===== src/rtl/rf_wb_sched_pkg.sv =====
// Shared constants for the register-file write-back scheduler.
// Also holds the source encoding used by the round-robin pointer.
package rf_wb_sched_pkg;

    localparam int unsigned DEF_AW = 5;
    localparam int unsigned DEF_DW = 32;
    localparam int unsigned NREG   = 2 ** DEF_AW;

    typedef enum logic {
        SRC_ALU = 1'b0,
        SRC_MEM = 1'b1
    } src_e;

endpackage


===== src/rtl/rf_scoreboard.sv =====
// Pending-write scoreboard: busy vector, set/clear, and RAW/WAW issue stall.
module rf_scoreboard
    import rf_wb_sched_pkg::*;
#(
    parameter int unsigned AW = DEF_AW
) (
    input  logic               clk,
    input  logic               rst_n,
    input  logic               issue_valid,
    input  logic [AW-1:0]      issue_rs1,
    input  logic [AW-1:0]      issue_rs2,
    input  logic [AW-1:0]      issue_rd,
    input  logic               issue_rd_we,
    input  logic               clr_en,
    input  logic [AW-1:0]      clr_addr,
    output logic [2**AW-1:0]   busy,
    output logic               issue_stall
);

    localparam int unsigned NR = 2 ** AW;

    logic [NR-1:0] busy_d;
    logic          rs1_hit;
    logic          rs2_hit;
    logic          rd_hit;
    logic          set_en;

    // Hazard compare and next busy vector; a set overrides a same-register clear.
    always_comb begin
        rs1_hit     = (issue_rs1 != '0) && busy[issue_rs1];
        rs2_hit     = (issue_rs2 != '0) && busy[issue_rs2];
        rd_hit      = issue_rd_we && (issue_rd != '0) && busy[issue_rd];
        issue_stall = issue_valid && (rs1_hit || rs2_hit || rd_hit);
        set_en      = issue_valid && !issue_stall && issue_rd_we && (issue_rd != '0);

        busy_d = busy;
        if (clr_en) begin
            busy_d[clr_addr] = 1'b0;
        end
        if (set_en) begin
            busy_d[issue_rd] = 1'b1;
        end
        busy_d[0] = 1'b0;
    end

    always_ff @(posedge clk or negedge rst_n) begin
        if (!rst_n) begin
            busy <= '0;
        end else begin
            busy <= busy_d;
        end
    end

endmodule


===== src/rtl/rf_wb_sched.sv =====
// Write-back scheduler: round-robin ALU/load arbitration onto the single
// register-file write port, plus the hazard scoreboard that gates issue.
module rf_wb_sched
    import rf_wb_sched_pkg::*;
#(
    parameter int unsigned AW = DEF_AW,
    parameter int unsigned DW = DEF_DW
) (
    input  logic               clk,
    input  logic               rst_n,
    input  logic               issue_valid,
    input  logic [AW-1:0]      issue_rs1,
    input  logic [AW-1:0]      issue_rs2,
    input  logic [AW-1:0]      issue_rd,
    input  logic               issue_rd_we,
    output logic               issue_stall,
    input  logic               alu_valid,
    input  logic [AW-1:0]      alu_rd,
    input  logic [DW-1:0]      alu_wd,
    output logic               alu_ready,
    input  logic               mem_valid,
    input  logic [AW-1:0]      mem_rd,
    input  logic [DW-1:0]      mem_wd,
    output logic               mem_ready,
    output logic               rf_we,
    output logic [AW-1:0]      rf_wa,
    output logic [DW-1:0]      rf_wd,
    output logic [2**AW-1:0]   busy,
    output logic               wb_err
);

    src_e          last_q;
    src_e          last_d;
    logic          grant_alu_c;
    logic          grant_mem_c;
    logic          grant_c;
    logic [AW-1:0] g_rd_c;
    logic [DW-1:0] g_wd_c;
    logic          we_d;
    logic [AW-1:0] wa_d;
    logic [DW-1:0] wd_d;
    logic          err_d;

    rf_scoreboard #(
        .AW (AW)
    ) u_sb (
        .clk         (clk),
        .rst_n       (rst_n),
        .issue_valid (issue_valid),
        .issue_rs1   (issue_rs1),
        .issue_rs2   (issue_rs2),
        .issue_rd    (issue_rd),
        .issue_rd_we (issue_rd_we),
        .clr_en      (rf_we),
        .clr_addr    (rf_wa),
        .busy        (busy),
        .issue_stall (issue_stall)
    );

    // Round-robin: on a tie the source not granted last time wins.
    always_comb begin
        grant_alu_c = alu_valid && (!mem_valid || (last_q == SRC_MEM));
        grant_mem_c = mem_valid && !grant_alu_c;
        grant_c     = grant_alu_c || grant_mem_c;
        g_rd_c      = grant_alu_c ? alu_rd : mem_rd;
        g_wd_c      = grant_alu_c ? alu_wd : mem_wd;
    end

    assign alu_ready = grant_alu_c;
    assign mem_ready = grant_mem_c;

    // Next write-port state; x0 grants are consumed without a write.
    always_comb begin
        we_d   = 1'b0;
        wa_d   = rf_wa;
        wd_d   = rf_wd;
        err_d  = wb_err;
        last_d = last_q;
        if (grant_c) begin
            we_d   = (g_rd_c != '0);
            wa_d   = g_rd_c;
            wd_d   = g_wd_c;
            last_d = grant_alu_c ? SRC_ALU : SRC_MEM;
            if ((g_rd_c != '0) && !busy[g_rd_c]) begin
                err_d = 1'b1;
            end
        end
    end

    always_ff @(posedge clk or negedge rst_n) begin
        if (!rst_n) begin
            rf_we  <= 1'b0;
            rf_wa  <= '0;
            rf_wd  <= '0;
            wb_err <= 1'b0;
            last_q <= SRC_MEM;
        end else begin
            rf_we  <= we_d;
            rf_wa  <= wa_d;
            rf_wd  <= wd_d;
            wb_err <= err_d;
            last_q <= last_d;
        end
    end

endmodule

===== config.mk =====
export PLATFORM = ihp-sg13g2
export DESIGN_NAME = rf_wb_sched
export DESIGN_NICKNAME = d
export VERILOG_FILES = /design/src/rtl/rf_wb_sched_pkg.sv /design/src/rtl/rf_scoreboard.sv /design/src/rtl/rf_wb_sched.sv
export SDC_FILE = /design/constraint.sdc
export NUM_CORES = 1
export LEC_CHECK = 0
export ABC_AREA = 1
export BUFFER_PORTS_ARGS = -buffer_cell sg13g2_buf_4
export CORE_MARGIN = 22
export CORE_UTILIZATION = 30
export CTS_BUF_LIST = sg13g2_buf_8
export DETAILED_ROUTE_END_ITERATION = 8
export GPL_TIMING_DRIVEN = 0
export PLACE_DENSITY = 0.6
export REMOVE_ABC_BUFFERS = 1
export SYNTH_ARGS = -nofsm -noshare
export SYNTH_HDL_FRONTEND = slang
export SYNTH_SLANG_ARGS = --single-unit

===== constraint.sdc =====
create_clock -name clk -period 2.8 [get_ports clk]
set_input_delay 0.28 -clock clk [delete_from_list [all_inputs] [get_ports clk]]
set_output_delay 0.28 -clock clk [all_outputs]
set_load 0.02 [all_outputs]

==> summary.txt, run 1 <==
Status
  – Status: finished with violations
  – Failing checks: max-fanout violations

Global route
  – GRT Total Usage: 0.0817
  – Initial antenna violation count: 0
  – First-pass GRT wire length: 42.9 mm
  – Largest net degree at the start of global routing: 17
  – Busiest grt layer: Metal2
  – Number of global-route vias before repair: 5,806
  – Metal2 GRT Util: 0.178
  – Metal4 Track Usage GR: 0.00148
  – Total gr overflow: 0
  – Metal3 global-route usage: 0.149

Clocking
  – Clk Latency, worst-skew pair: 0.23 ns
  – Max Buffers Root-to-Sink: 2
  – Setup bufs post-CTS: 0
  – Post-CTS Resized: 0
  – Clk pin slew, worst setup/hold paths: 0.03 ns
  – H-Tree Depth: 4
  – Clk sinks: between 70 and 80
  – Quantity of hold-fixing buffers added after cts: 0
  – CTS tree: done
  – Root buffer cell: buf_8
  – TritonCTS Buffers: 17

Floorplanning
  – Die Y: 218 um
  – Num rows: 45
  – Die footprint: 0.0476 sq mm
  – I/O pins: 169
  – Starting density of the core: 0.308
  – Die X: approximately 220 um
  – Tapcell count: 0
  – Placeable Area: 0.0296 sq mm

Min path
  – HP Class: in2reg
  – Hold path start: mem_wd[3]
  – Hold Path Cell Cnt: 3
  – Hold Path End: rf_wd[3]

Setup path
  – CP Data Required Time: 2.52 ns
  – Startpoint type of the worst setup path: primary input
  – Worst reg-to-reg setup slack: 0.92 ns
  – Worst R2R Start: last_q
  – Buf/Inv on CP: 6
  – WS Path Type: in2out
  – Worst Path Arrival: 1.79 ns
  – Cell mode on critical path: buf_1
  – Highest-delay cell along the critical path: buf_1
  – Register-to-Register Path Depth: 17
  – Worst-path cell chain: buf_4 -> buf_1 -> buf_1 -> buf_1 -> a21oi_1 -> o21ai_1 -> nand3_1 -> nand2_1 -> nor2b_1 -> nor2_1 -> nor2_1 -> nand2_2 -> nor2_2 -> buf_1 -> nor2_1 -> buf_4
  – CP delay by family, top: buffers and inverters
  – Worst Path Max Fanout: 8
  – Critical path endpoint category: output port
  – Worst flop-to-flop path endpoint: wb_err
  – Worst path max stage delay: 0.20 ns

Synthesis
  – Cell Area, Synth: 0.00910 sq mm
  – Cells after Synth: 720
  – Compound-Gate Fraction of Synth Area: 0.109
  – Main combinational cell family by area after synthesis: simple AND/OR/NAND/NOR gates
  – Main synth FF type: dfrbpq_1
  – Synth warnings: 1
  – Synth top area share: 0.382
  – Distinct cell type count after synthesis: 26
  – Mux contribution to synthesized area: 0.00199
  – Simple-gate share of the synthesized area: 0.407
  – Synth top area cells: dfrbpq_1 (38%), nand3_1 (15%), nand2_1 (13%)
  – Syn avg cell area: about 13 sq um
  – XOR/XNOR Fraction of Synth Area: 0
  – Seq/Total Area, Yosys: 0.382
  – Area leader, netlist: dfrbpq_1
  – #FFs+latches synth: 71

Final layout
  – Most common cell after layout, fill and taps aside: buf_4
  – Area growth, synth to finish: 30.6%
  – Final Net Count: between 1,000 and 1,500
  – Most frequent cells in the layout: buf_4 (167), nand2_1 (161), nand3_1 (153)
  – ANT cells: 0
  – Share of cells above drive strength 1: 0.245
  – Core Util, Final: 0.402
  – Fin cells: 941

STA
  – Pins over their slew limit: 0
  – Skew final: about 0.0037 ns
  – RSZ-0062 raised after global routing: no
  – Maximum clock rate: around 480 MHz
  – Final hold viol count: 0
  – Max_slew headroom: 0.765
  – Final Hold Slack: 0.233 ns
  – Final setup fails: 0
  – Max-fanout violation count: 1
  – Final WS setup: 0.730 ns
  – Worst Tran Pin Value: 0.589 ns
  – Fin crit period: 2.07 ns
  – Fin crit share: 0.739

Placement
  – Dpl hpwl: 23.7 mm
  – Setup WS pre-CTS: 0.671 ns
  – Dpl cells: 915
  – IO buf count: 167
  – Routability Congestion: a little over 0.6

Routing
  – Remaining DRCs: 0
  – Iter 0 DRT Violations: 329
  – Vias: roughly 5,600
  – Detailed Routing Iterations Pass 1: 4
  – Wire per inst: 30.7 um
  – Post-route ant nets: 0
  – WL final: 28.9 mm
  – Via density: 5.96

Power
  – Power per cell area: 330 mW/mm^2
  – Pleak: around 1200 nW
  – Peak VDD IR: roughly 46 mV

Run
  – Max Cap Violations: 0
[routing by layer]
metal,vias up,share of wire,wire length [um]
Metal2,2565,0.45,12900
Metal5,-,0,0
Metal3,169,0.52,14900
Metal1,2875,-,-
Metal4,0,0.036,1050
[area by class of cell]
class / count / area (sq um)
fillers: 1939 / 17700
multi-input cells: 552 / 4710
flip-flops and latches: 71 / 3480
repair buffers: 236 / 2920
clock buffers: 17 / 401
inverters: 55 / 316
clock inverters: 9 / 49.0
tie cells: 1 / 7.26
[Yosys cell counts (10+ instances only)]
master      n
a21oi_1    40
buf_1      19
buf_8      13
dfrbpq_1   71
inv_1      48
nand2_1   161
nand2_2    24
nand3_1   153
nor2_1     62
nor2_2     14
nor2b_1    10
nor3_1     10
o21ai_1    60
[worst max path at each step]
stage	startpoint	endpoint	slack, ns	cells past startpoint
2_1_floorplan	mem_valid	wb_err	0.73	8
3_3_place_gp	alu_valid	wb_err	-0.55	7
3_5_place_dp	issue_rs2[1]	u_sb.busy[9]	0.67	17
4_1_cts	issue_rs2[1]	issue_stall	0.75	16
5_1_grt	issue_rs2[1]	issue_stall	0.57	15
6_report	issue_rs2[1]	issue_stall	0.73	16
[sequential cells by signal (all words and copies together) (netlist names)]
| signal | count |
|---|---|
| rf_wd | 32 |
| u_sb.busy | 31 |
| rf_wa | 5 |
| last_q | 1 |
| rf_we | 1 |
| wb_err | 1 |
[worst register-to-register path, delay by kind of cell (launching register included)]
kind | cells | stage delay (ns)
buffers and inverters | 3 | 0.57
DFF | 1 | 0.19
and+or+nand+nor | 14 | 1.00
[where the power goes]
part	total, W	internal, W	switching (W)
registers	0.00199	0.00171	0.000277
clock network	0.000749	0.000451	0.000298
logic	0.00119	0.000536	0.000651
[cells by family after synthesis]
kind of cell	count (synthesis)
buffers and inverters	96
and+or+nand+nor	444
AOI/OAI and AO/OA	107
other	1
muxes	1
DFF	71
[per-stage QoR]
stage | total power, W | TNS [ns] | area [sq um]
after floorplan | 0.00246 | 0 | 8510
after global placement | 0.00316 | -12.96 | 10900
after detailed placement | 0.00319 | 0 | 11400
after CTS | 0.00395 | 0 | 11900
after global routing | 0.00413 | 0 | 11900
final | 0.00392 | 0 | 11900
(Power assumes the default switching activity.)
==> run 2: changes to the inputs <==
- clock period: 2.8 -> 2 ns (I/O delays scaled with it)
==> run 2 against run 1 <==
Compared with the run above:
- the run still ends with max-fanout violations unresolved
- non-clock buffer count unchanged
- wire length up 0.20%
- via count down 1.1%
- combinational power increased by 39%
==> summary.txt, run 2 (same netlist as run 1, synthesis figures left out) <==
STA
  – Final WS setup: 0.184 ns (-0.546 ns)
  – Max-fanout violation count: 1 (unchanged)
  – Pins over their slew limit: 0 (unchanged)
  – Final hold viol count: 0 (unchanged)
  – Worst Tran Pin Value: 0.545 ns (-0.0448 ns)
  – Final setup fails: 0 (unchanged)
  – Fin crit share: 0.908
  – Fin crit period: 1.82 ns
  – RSZ-0062 raised after global routing: no
  – Final Hold Slack: 0.155 ns (-0.0780 ns)
  – Skew final: 0.00363 ns (-0.0000938 ns)
  – Maximum clock rate: ~550 MHz
  – Max_slew headroom: 0.783 (+0.0179)

Run
  – Max Cap Violations: 0 (unchanged)

Power
  – Pleak: 1170 nW (about the same)
  – Comb pwr share: 0.303 (about the same)
  – Switching share of power: 0.312 (-0.000498)
  – Peak VDD IR: 63.8 mV (+38%)
  – Power per cell area: 461 mW/mm^2 (+40%)
  – P_sw: 0.00171 W (+40%)
  – Internal power: 0.00378 W (+40%)
  – Clock power frac: 0.191 (about the same)
  – Seq pwr share: 0.506 (about the same)

Clocking
  – Max Buffers Root-to-Sink: 2 (unchanged)
  – H-Tree Depth: 4 (unchanged)
  – TritonCTS Buffers: 17 (unchanged)
  – Root buffer cell: buf_8
  – Clk Latency, worst-skew pair: 0.23 ns (about the same)
  – CTS tree: done
  – Clk pin slew, worst setup/hold paths: 0.03 ns (about the same)
  – Clk sinks: 71 (unchanged)

Global route
  – Largest net degree at the start of global routing: 17 (unchanged)
  – GRT Total Usage: 0.0817 (unchanged)
  – Number of global-route vias before repair: 5,806 (unchanged)
  – Initial antenna violation count: 0 (unchanged)
  – First-pass GRT wire length: 42.9 mm (unchanged)
  – Total gr overflow: 0 (unchanged)

Final layout
  – Max reg flops: 32 (unchanged)
  – Biggest register: rf_wd
  – Final Cell Area: 0.0119 sq mm (about the same)
  – Share of cells above drive strength 1: 0.251 (+0.00531)
  – Core Util, Final: 0.403 (about the same)
  – Area growth, synth to finish: 30.7% (about the same)
  – Biggest regs: rf_wd x32, u_sb.busy x31, rf_wa x5
  – Most common cell after layout, fill and taps aside: buf_4
  – ANT cells: 0 (unchanged)
  – Final Net Count: 1,029 (unchanged)
  – Fin cells: 941 (unchanged)
  – Most frequent cells in the layout: buf_4 (167), nand2_1 (161), nand3_1 (153)

Routing
  – WL final: 29.0 mm (+0.20%)
  – Via density: 5.90 (-1.1%)
  – Metal4 wire len: 1.46 mm (+39%)
  – Metal2 WL: 12.6 mm (-2.9%)
  – Wire per inst: 30.8 um (+0.20%)
  – WL Metal3: 14.9 mm (about the same)
  – Iter 0 DRT Violations: 349 (+6.1%)
  – Detailed Routing Iterations Pass 1: 4 (unchanged)
  – Remaining DRCs: 0 (unchanged)
  – Vias: 5,549 (-1.1%)
  – Post-route ant nets: 0 (unchanged)

Setup path
  – Startpoint type of the worst setup path: primary input
  – Register-to-Register Path Depth: 17 (unchanged)
  – WS Path Type: in2out
  – CP delay by family, top: buffers and inverters
  – Worst Path Arrival: 1.62 ns (-0.17 ns)
  – Highest-delay cell along the critical path: buf_1
  – Worst reg-to-reg setup slack: 0.24 ns (-0.68 ns)
  – Worst-path cell chain: buf_4 -> buf_1 -> buf_1 -> buf_1 -> a21o_1 -> nand3_1 -> nand3_1 -> nand2b_1 -> nor2_1 -> nor2_1 -> nand2_2 -> nor2_2 -> buf_1 -> nor2_1 -> buf_4
  – CP Data Required Time: 1.80 ns (-0.72 ns)
  – Buf/Inv on CP: 6 (unchanged)
  – Critical path endpoint category: output port
  – Worst path max stage delay: 0.17 ns (-0.03 ns)
  – Worst flop-to-flop path endpoint: wb_err
  – Cell mode on critical path: buf_1
  – Worst R2R Start: last_q
  – Worst Path Max Fanout: 8 (unchanged)

Placement
  – Setup WS pre-CTS: -0.0492 ns (-0.720 ns)
  – Routability Congestion: 0.614 (unchanged)
  – Area after DPL: 0.0114 sq mm (unchanged)
  – Dpl hpwl: 23.7 mm (unchanged)
  – Dpl cells: 915 (unchanged)
  – IO buf count: 167 (unchanged)

Floorplanning
  – Die footprint: 0.0476 sq mm (unchanged)
  – Die X: 218 um (unchanged)
  – I/O pins: 169 (unchanged)
  – Num rows: 45 (unchanged)
  – Placeable Area: 0.0296 sq mm (unchanged)
  – Die Y: 218 um (unchanged)
  – Tapcell count: 0 (unchanged)
  – Starting density of the core: 0.308 (unchanged)

Min path
  – Hold path start: mem_wd[3]
  – Hold Path End: rf_wd[3]
  – HP Class: in2reg
  – Hold Path Cell Cnt: 3 (unchanged)

Status
  – Status: finished with violations
  – Failing checks: max-fanout violations
## run 2: cell types whose count changed in the layout (fill, tap and decap cells not counted)
cell,before,now
buf_2,0,5
buf_1,69,64
## run 2: layout make-up
cell class                      count  area (sq um)
Inverter                           55           316
Clock buffer                       17           401
Timing Repair Buffer              236          2930
Tie cell                            1          7.26
Clock inverter                      9          49.0
Multi-Input combinational cell    552          4710
Sequential cell                    71          3480
Fill cell                        1939         17700
## run 2: worst min-delay path, stage by stage
cell and delay [ns]:
buf_4 0.06, nand3_1 0.04, nand3_1 0.05
## run 2: per-stage QoR
stage                     total power, W  TNS, ns
after global routing             0.00579        0
after CTS                        0.00553        0
after detailed placement         0.00447   -0.328
final                            0.00549        0
after global placement           0.00442   -41.54
after floorplan                  0.00345        0
## run 2: per-layer routing
layer   part of all wire  GRT usage
Metal5           0.00093          0
Metal3              0.51      0.149
Metal4             0.051    0.00148
Metal2              0.43      0.178
## run 2: worst max path at each step
stage,from,endpoint,cells after the start,slack [ns]
floorplan,mem_valid,wb_err,8,0.01
global placement,alu_valid,wb_err,7,-1.27
detailed placement,issue_rs2[1],u_sb.busy[9],17,-0.05
CTS,last_q,wb_err,17,0.10
global route,last_q,wb_err,17,0.007
finish,issue_rs2[0],issue_stall,15,0.18
## run 2: power groups by stage
stage / combinational (W) / clock, W / sequential, W
floorplan: 0.000629 / 0 / 0.00282
global placement: 0.00162 / 0 / 0.00280
detailed placement: 0.00167 / 0 / 0.00280
CTS: 0.00168 / 0.00107 / 0.00278
global route: 0.00183 / 0.00113 / 0.00283
finish: 0.00166 / 0.00105 / 0.00278
## run 2: timing repair
item	CTS	global route
setup buffers	0	0
hold buffers	0	0
endpoints found under the setup margin	0	7
gates resized for setup	0	5
==> run 3: changes to the inputs <==
- BUFFER_PORTS_ARGS: -buffer_cell sg13g2_buf_4 -> unset
- DONT_BUFFER_PORTS: unset -> 1
- PLACE_DENSITY: 0.6 -> 0.54
==> run 3 against run 2 <==
Compared with the run above:
- the flow still finishes with violations (max-fanout violations)
- register-to-register slack improved by 0.07 ns
- non-clock buffer count is 194 lower
- sequential share of layout area is 8.3 points higher
- die area unchanged
- fmax up 0.16%
- clock power is essentially flat
- via count fell by 10%
- total power fell by 9.5%
- critical path depth unchanged
==> summary.txt, run 3 (same netlist as run 1, synthesis figures left out) <==
Floorplanning
  – I/O pins: 169 (unchanged)
  – Die X: 218 um (unchanged)
  – Die Y: 218 um (unchanged)
  – Die footprint: 0.0476 sq mm (unchanged)
  – Num rows: 45 (unchanged)
  – Starting density of the core: 0.308 (unchanged)
  – Tapcell count: 0 (unchanged)
  – Placeable Area: 0.0296 sq mm (unchanged)

STA
  – Max-fanout violation count: 1 (unchanged)
  – Fin Setup TNS: 0 ns (unchanged)
  – Pins over their slew limit: 0 (unchanged)
  – Fin crit period: 1.81 ns (-0.00283 ns)
  – Final hold viol count: 0 (unchanged)
  – Skew final: 0.00834 ns (+0.00472 ns)
  – Maximum clock rate: 552 MHz (+0.16%)
  – Fin crit share: 0.907 (-0.00141)
  – Final setup fails: 0 (unchanged)
  – Max_slew headroom: 0.766 (-0.0172)
  – Final WS setup: 0.187 ns (+0.00283 ns)
  – RSZ-0062 raised after global routing: no
  – Worst Tran Pin Value: 0.588 ns (+0.0431 ns)

Final layout
  – Most frequent cells in the layout: nand2_1 (161), nand3_1 (153), dfrbpq_1 (71)
  – Final Cell Area: 0.00928 sq mm (-22%)
  – Most common cell after layout, fill and taps aside: nand2_1
  – Area of the multi-input gates: 0.00471 sq mm (unchanged)
  – Filler instances: 2,054 (+5.9%)
  – Area growth, synth to finish: 1.89%
  – ANT cells: 0 (unchanged)
  – Biggest regs: rf_wd x32, u_sb.busy x31, rf_wa x5
  – Share of cells above drive strength 1: 0.0870 (-0.164)
  – Core Util, Final: 0.314 (-0.0887)
  – Final Net Count: 835 (-19%)
  – Biggest register: rf_wd
  – Max reg flops: 32 (unchanged)
  – FF/Latch Area: 0.00348 sq mm (unchanged)

Placement
  – Area after DPL: 0.00883 sq mm (-23%)
  – Dpl hpwl: 21.6 mm (-8.8%)
  – Routability Congestion: 0.603 (-1.8%)
  – Setup WS pre-CTS: 0.0739 ns (+0.123 ns)
  – IO buf count: 0 (-100%)

Routing
  – Iter 0 DRT Violations: 309 (-11%)
  – Wire per inst: 36.7 um (+19%)
  – Post-route ant nets: 0 (unchanged)
  – Vias: 4,995 (-10%)
  – Detailed Routing Iterations Pass 1: 5 (+1)
  – WL final: 27.4 mm (-5.3%)
  – Via density: 6.69 (+13%)
  – Remaining DRCs: 0 (unchanged)

Clocking
  – TritonCTS Buffers: 17 (unchanged)
  – Root buffer cell: buf_8
  – H-Tree Depth: 4 (unchanged)
  – Max Buffers Root-to-Sink: 2 (unchanged)
  – Clk sinks: 71 (unchanged)
  – Setup bufs post-CTS: 0 (unchanged)
  – Clk Latency, worst-skew pair: 0.24 ns (about the same)
  – CTS tree: done
  – Clk pin slew, worst setup/hold paths: 0.03 ns (about the same)

Setup path
  – Worst Path Max Fanout: 8 (unchanged)
  – Register-to-Register Path Depth: 15 (-2)
  – WS Path Type: in2out
  – Critical path endpoint category: output port
  – Worst flop-to-flop path endpoint: u_sb.busy[14]
  – Startpoint type of the worst setup path: primary input
  – Worst R2R Start: u_sb.busy[27]
  – CP Data Required Time: 1.80 ns (about the same)
  – Worst reg-to-reg setup slack: 0.31 ns (+0.07 ns)
  – Worst Path Arrival: 1.61 ns (about the same)

Power
  – Peak VDD IR: 52.0 mV (-19%)
  – Overall power: 0.00497 W (-9.5%)
  – Pleak: 1290 nW (+10%)
  – Power per cell area: 536 mW/mm^2 (+16%)

Status
  – Failing checks: max-fanout violations
  – Status: finished with violations

Global route
  – Total gr overflow: 0 (unchanged)
  – Initial antenna violation count: 0 (unchanged)
  – GRT Total Usage: 0.0770 (-0.00461)
  – First-pass GRT wire length: 39.9 mm (-7.1%)
  – Largest net degree at the start of global routing: 72 (+55)
  – Number of global-route vias before repair: 5,052 (-13%)

Run
  – Max Cap Violations: 0 (unchanged)

Min path
  – HP Class: in2async
==> run 3: cell count changes in the layout (fill, tap and decap cells not counted) <==
cell | previous run | this run
buf_2 | 5 | 0
buf_1 | 64 | 41
buf_4 | 167 | 1
==> run 3: worst max path at each step <==
stage	endpoint	cells after the start	from
final	issue_stall	15	issue_rd[0]
after global routing	issue_stall	15	issue_rd[0]
after CTS	alu_ready	8	last_q
after detailed placement	u_sb.busy[26]	17	issue_rd[0]
after global placement	wb_err	8	mem_valid
after floorplan	wb_err	8	mem_valid
==> run 3: where the power goes <==
part / internal [W] / total (W) / switching (W)
clock network: 0.000631 / 0.00105 / 0.000421
registers: 0.00240 / 0.00307 / 0.000677
logic: 0.000325 / 0.000844 / 0.000519
==> run 3: area by class of cell <==
type | count | share of cell area
multi-input combinational | 552 | 0.508
sequential | 71 | 0.375
clock buffer | 17 | 0.0432
inverter | 55 | 0.0340
timing repair buffer | 42 | 0.0336
clock inverter | 9 | 0.00528
tie | 1 | 0.000782
==> run 3: worst max-delay path, stage by stage <==
cell     delay, ns
nand2_2       0.05
buf_1         0.19
buf_1         0.23
nor2b_1       0.07
a21oi_1       0.08
nand2_1       0.06
nand2_1       0.05
nand2_1       0.07
nor2_2        0.07
nand2_2       0.06
nand2_2       0.04
nand2_2       0.05
nor2_2        0.08
buf_1         0.18
nor2_1        0.15
==> run 3: routing by layer <==
layer   share of wire  wire length [um]  up-vias  global-route usage
Metal2           0.45             12300     2354               0.172
Metal3           0.51             14000      163               0.137
Metal5        0.00018                 5        -                   0
Metal1              -                 -     2476                   -
Metal4          0.044              1200        2             0.00260
==> run 3: what timing repair did <==
item	4_1_cts	5_1_grt
hold buffers	0	0
endpoints found under the hold margin	0	0
resized for setup	0	2
setup endpoints to repair	0	3
==> run 3: metrics by stage <==
step                hold WS, ns  instances
floorplan                 0.297        679
global placement          0.311        679
detailed placement        0.314        722
CTS                      0.0716        748
global route             0.0604        747
finish                   0.0693        747
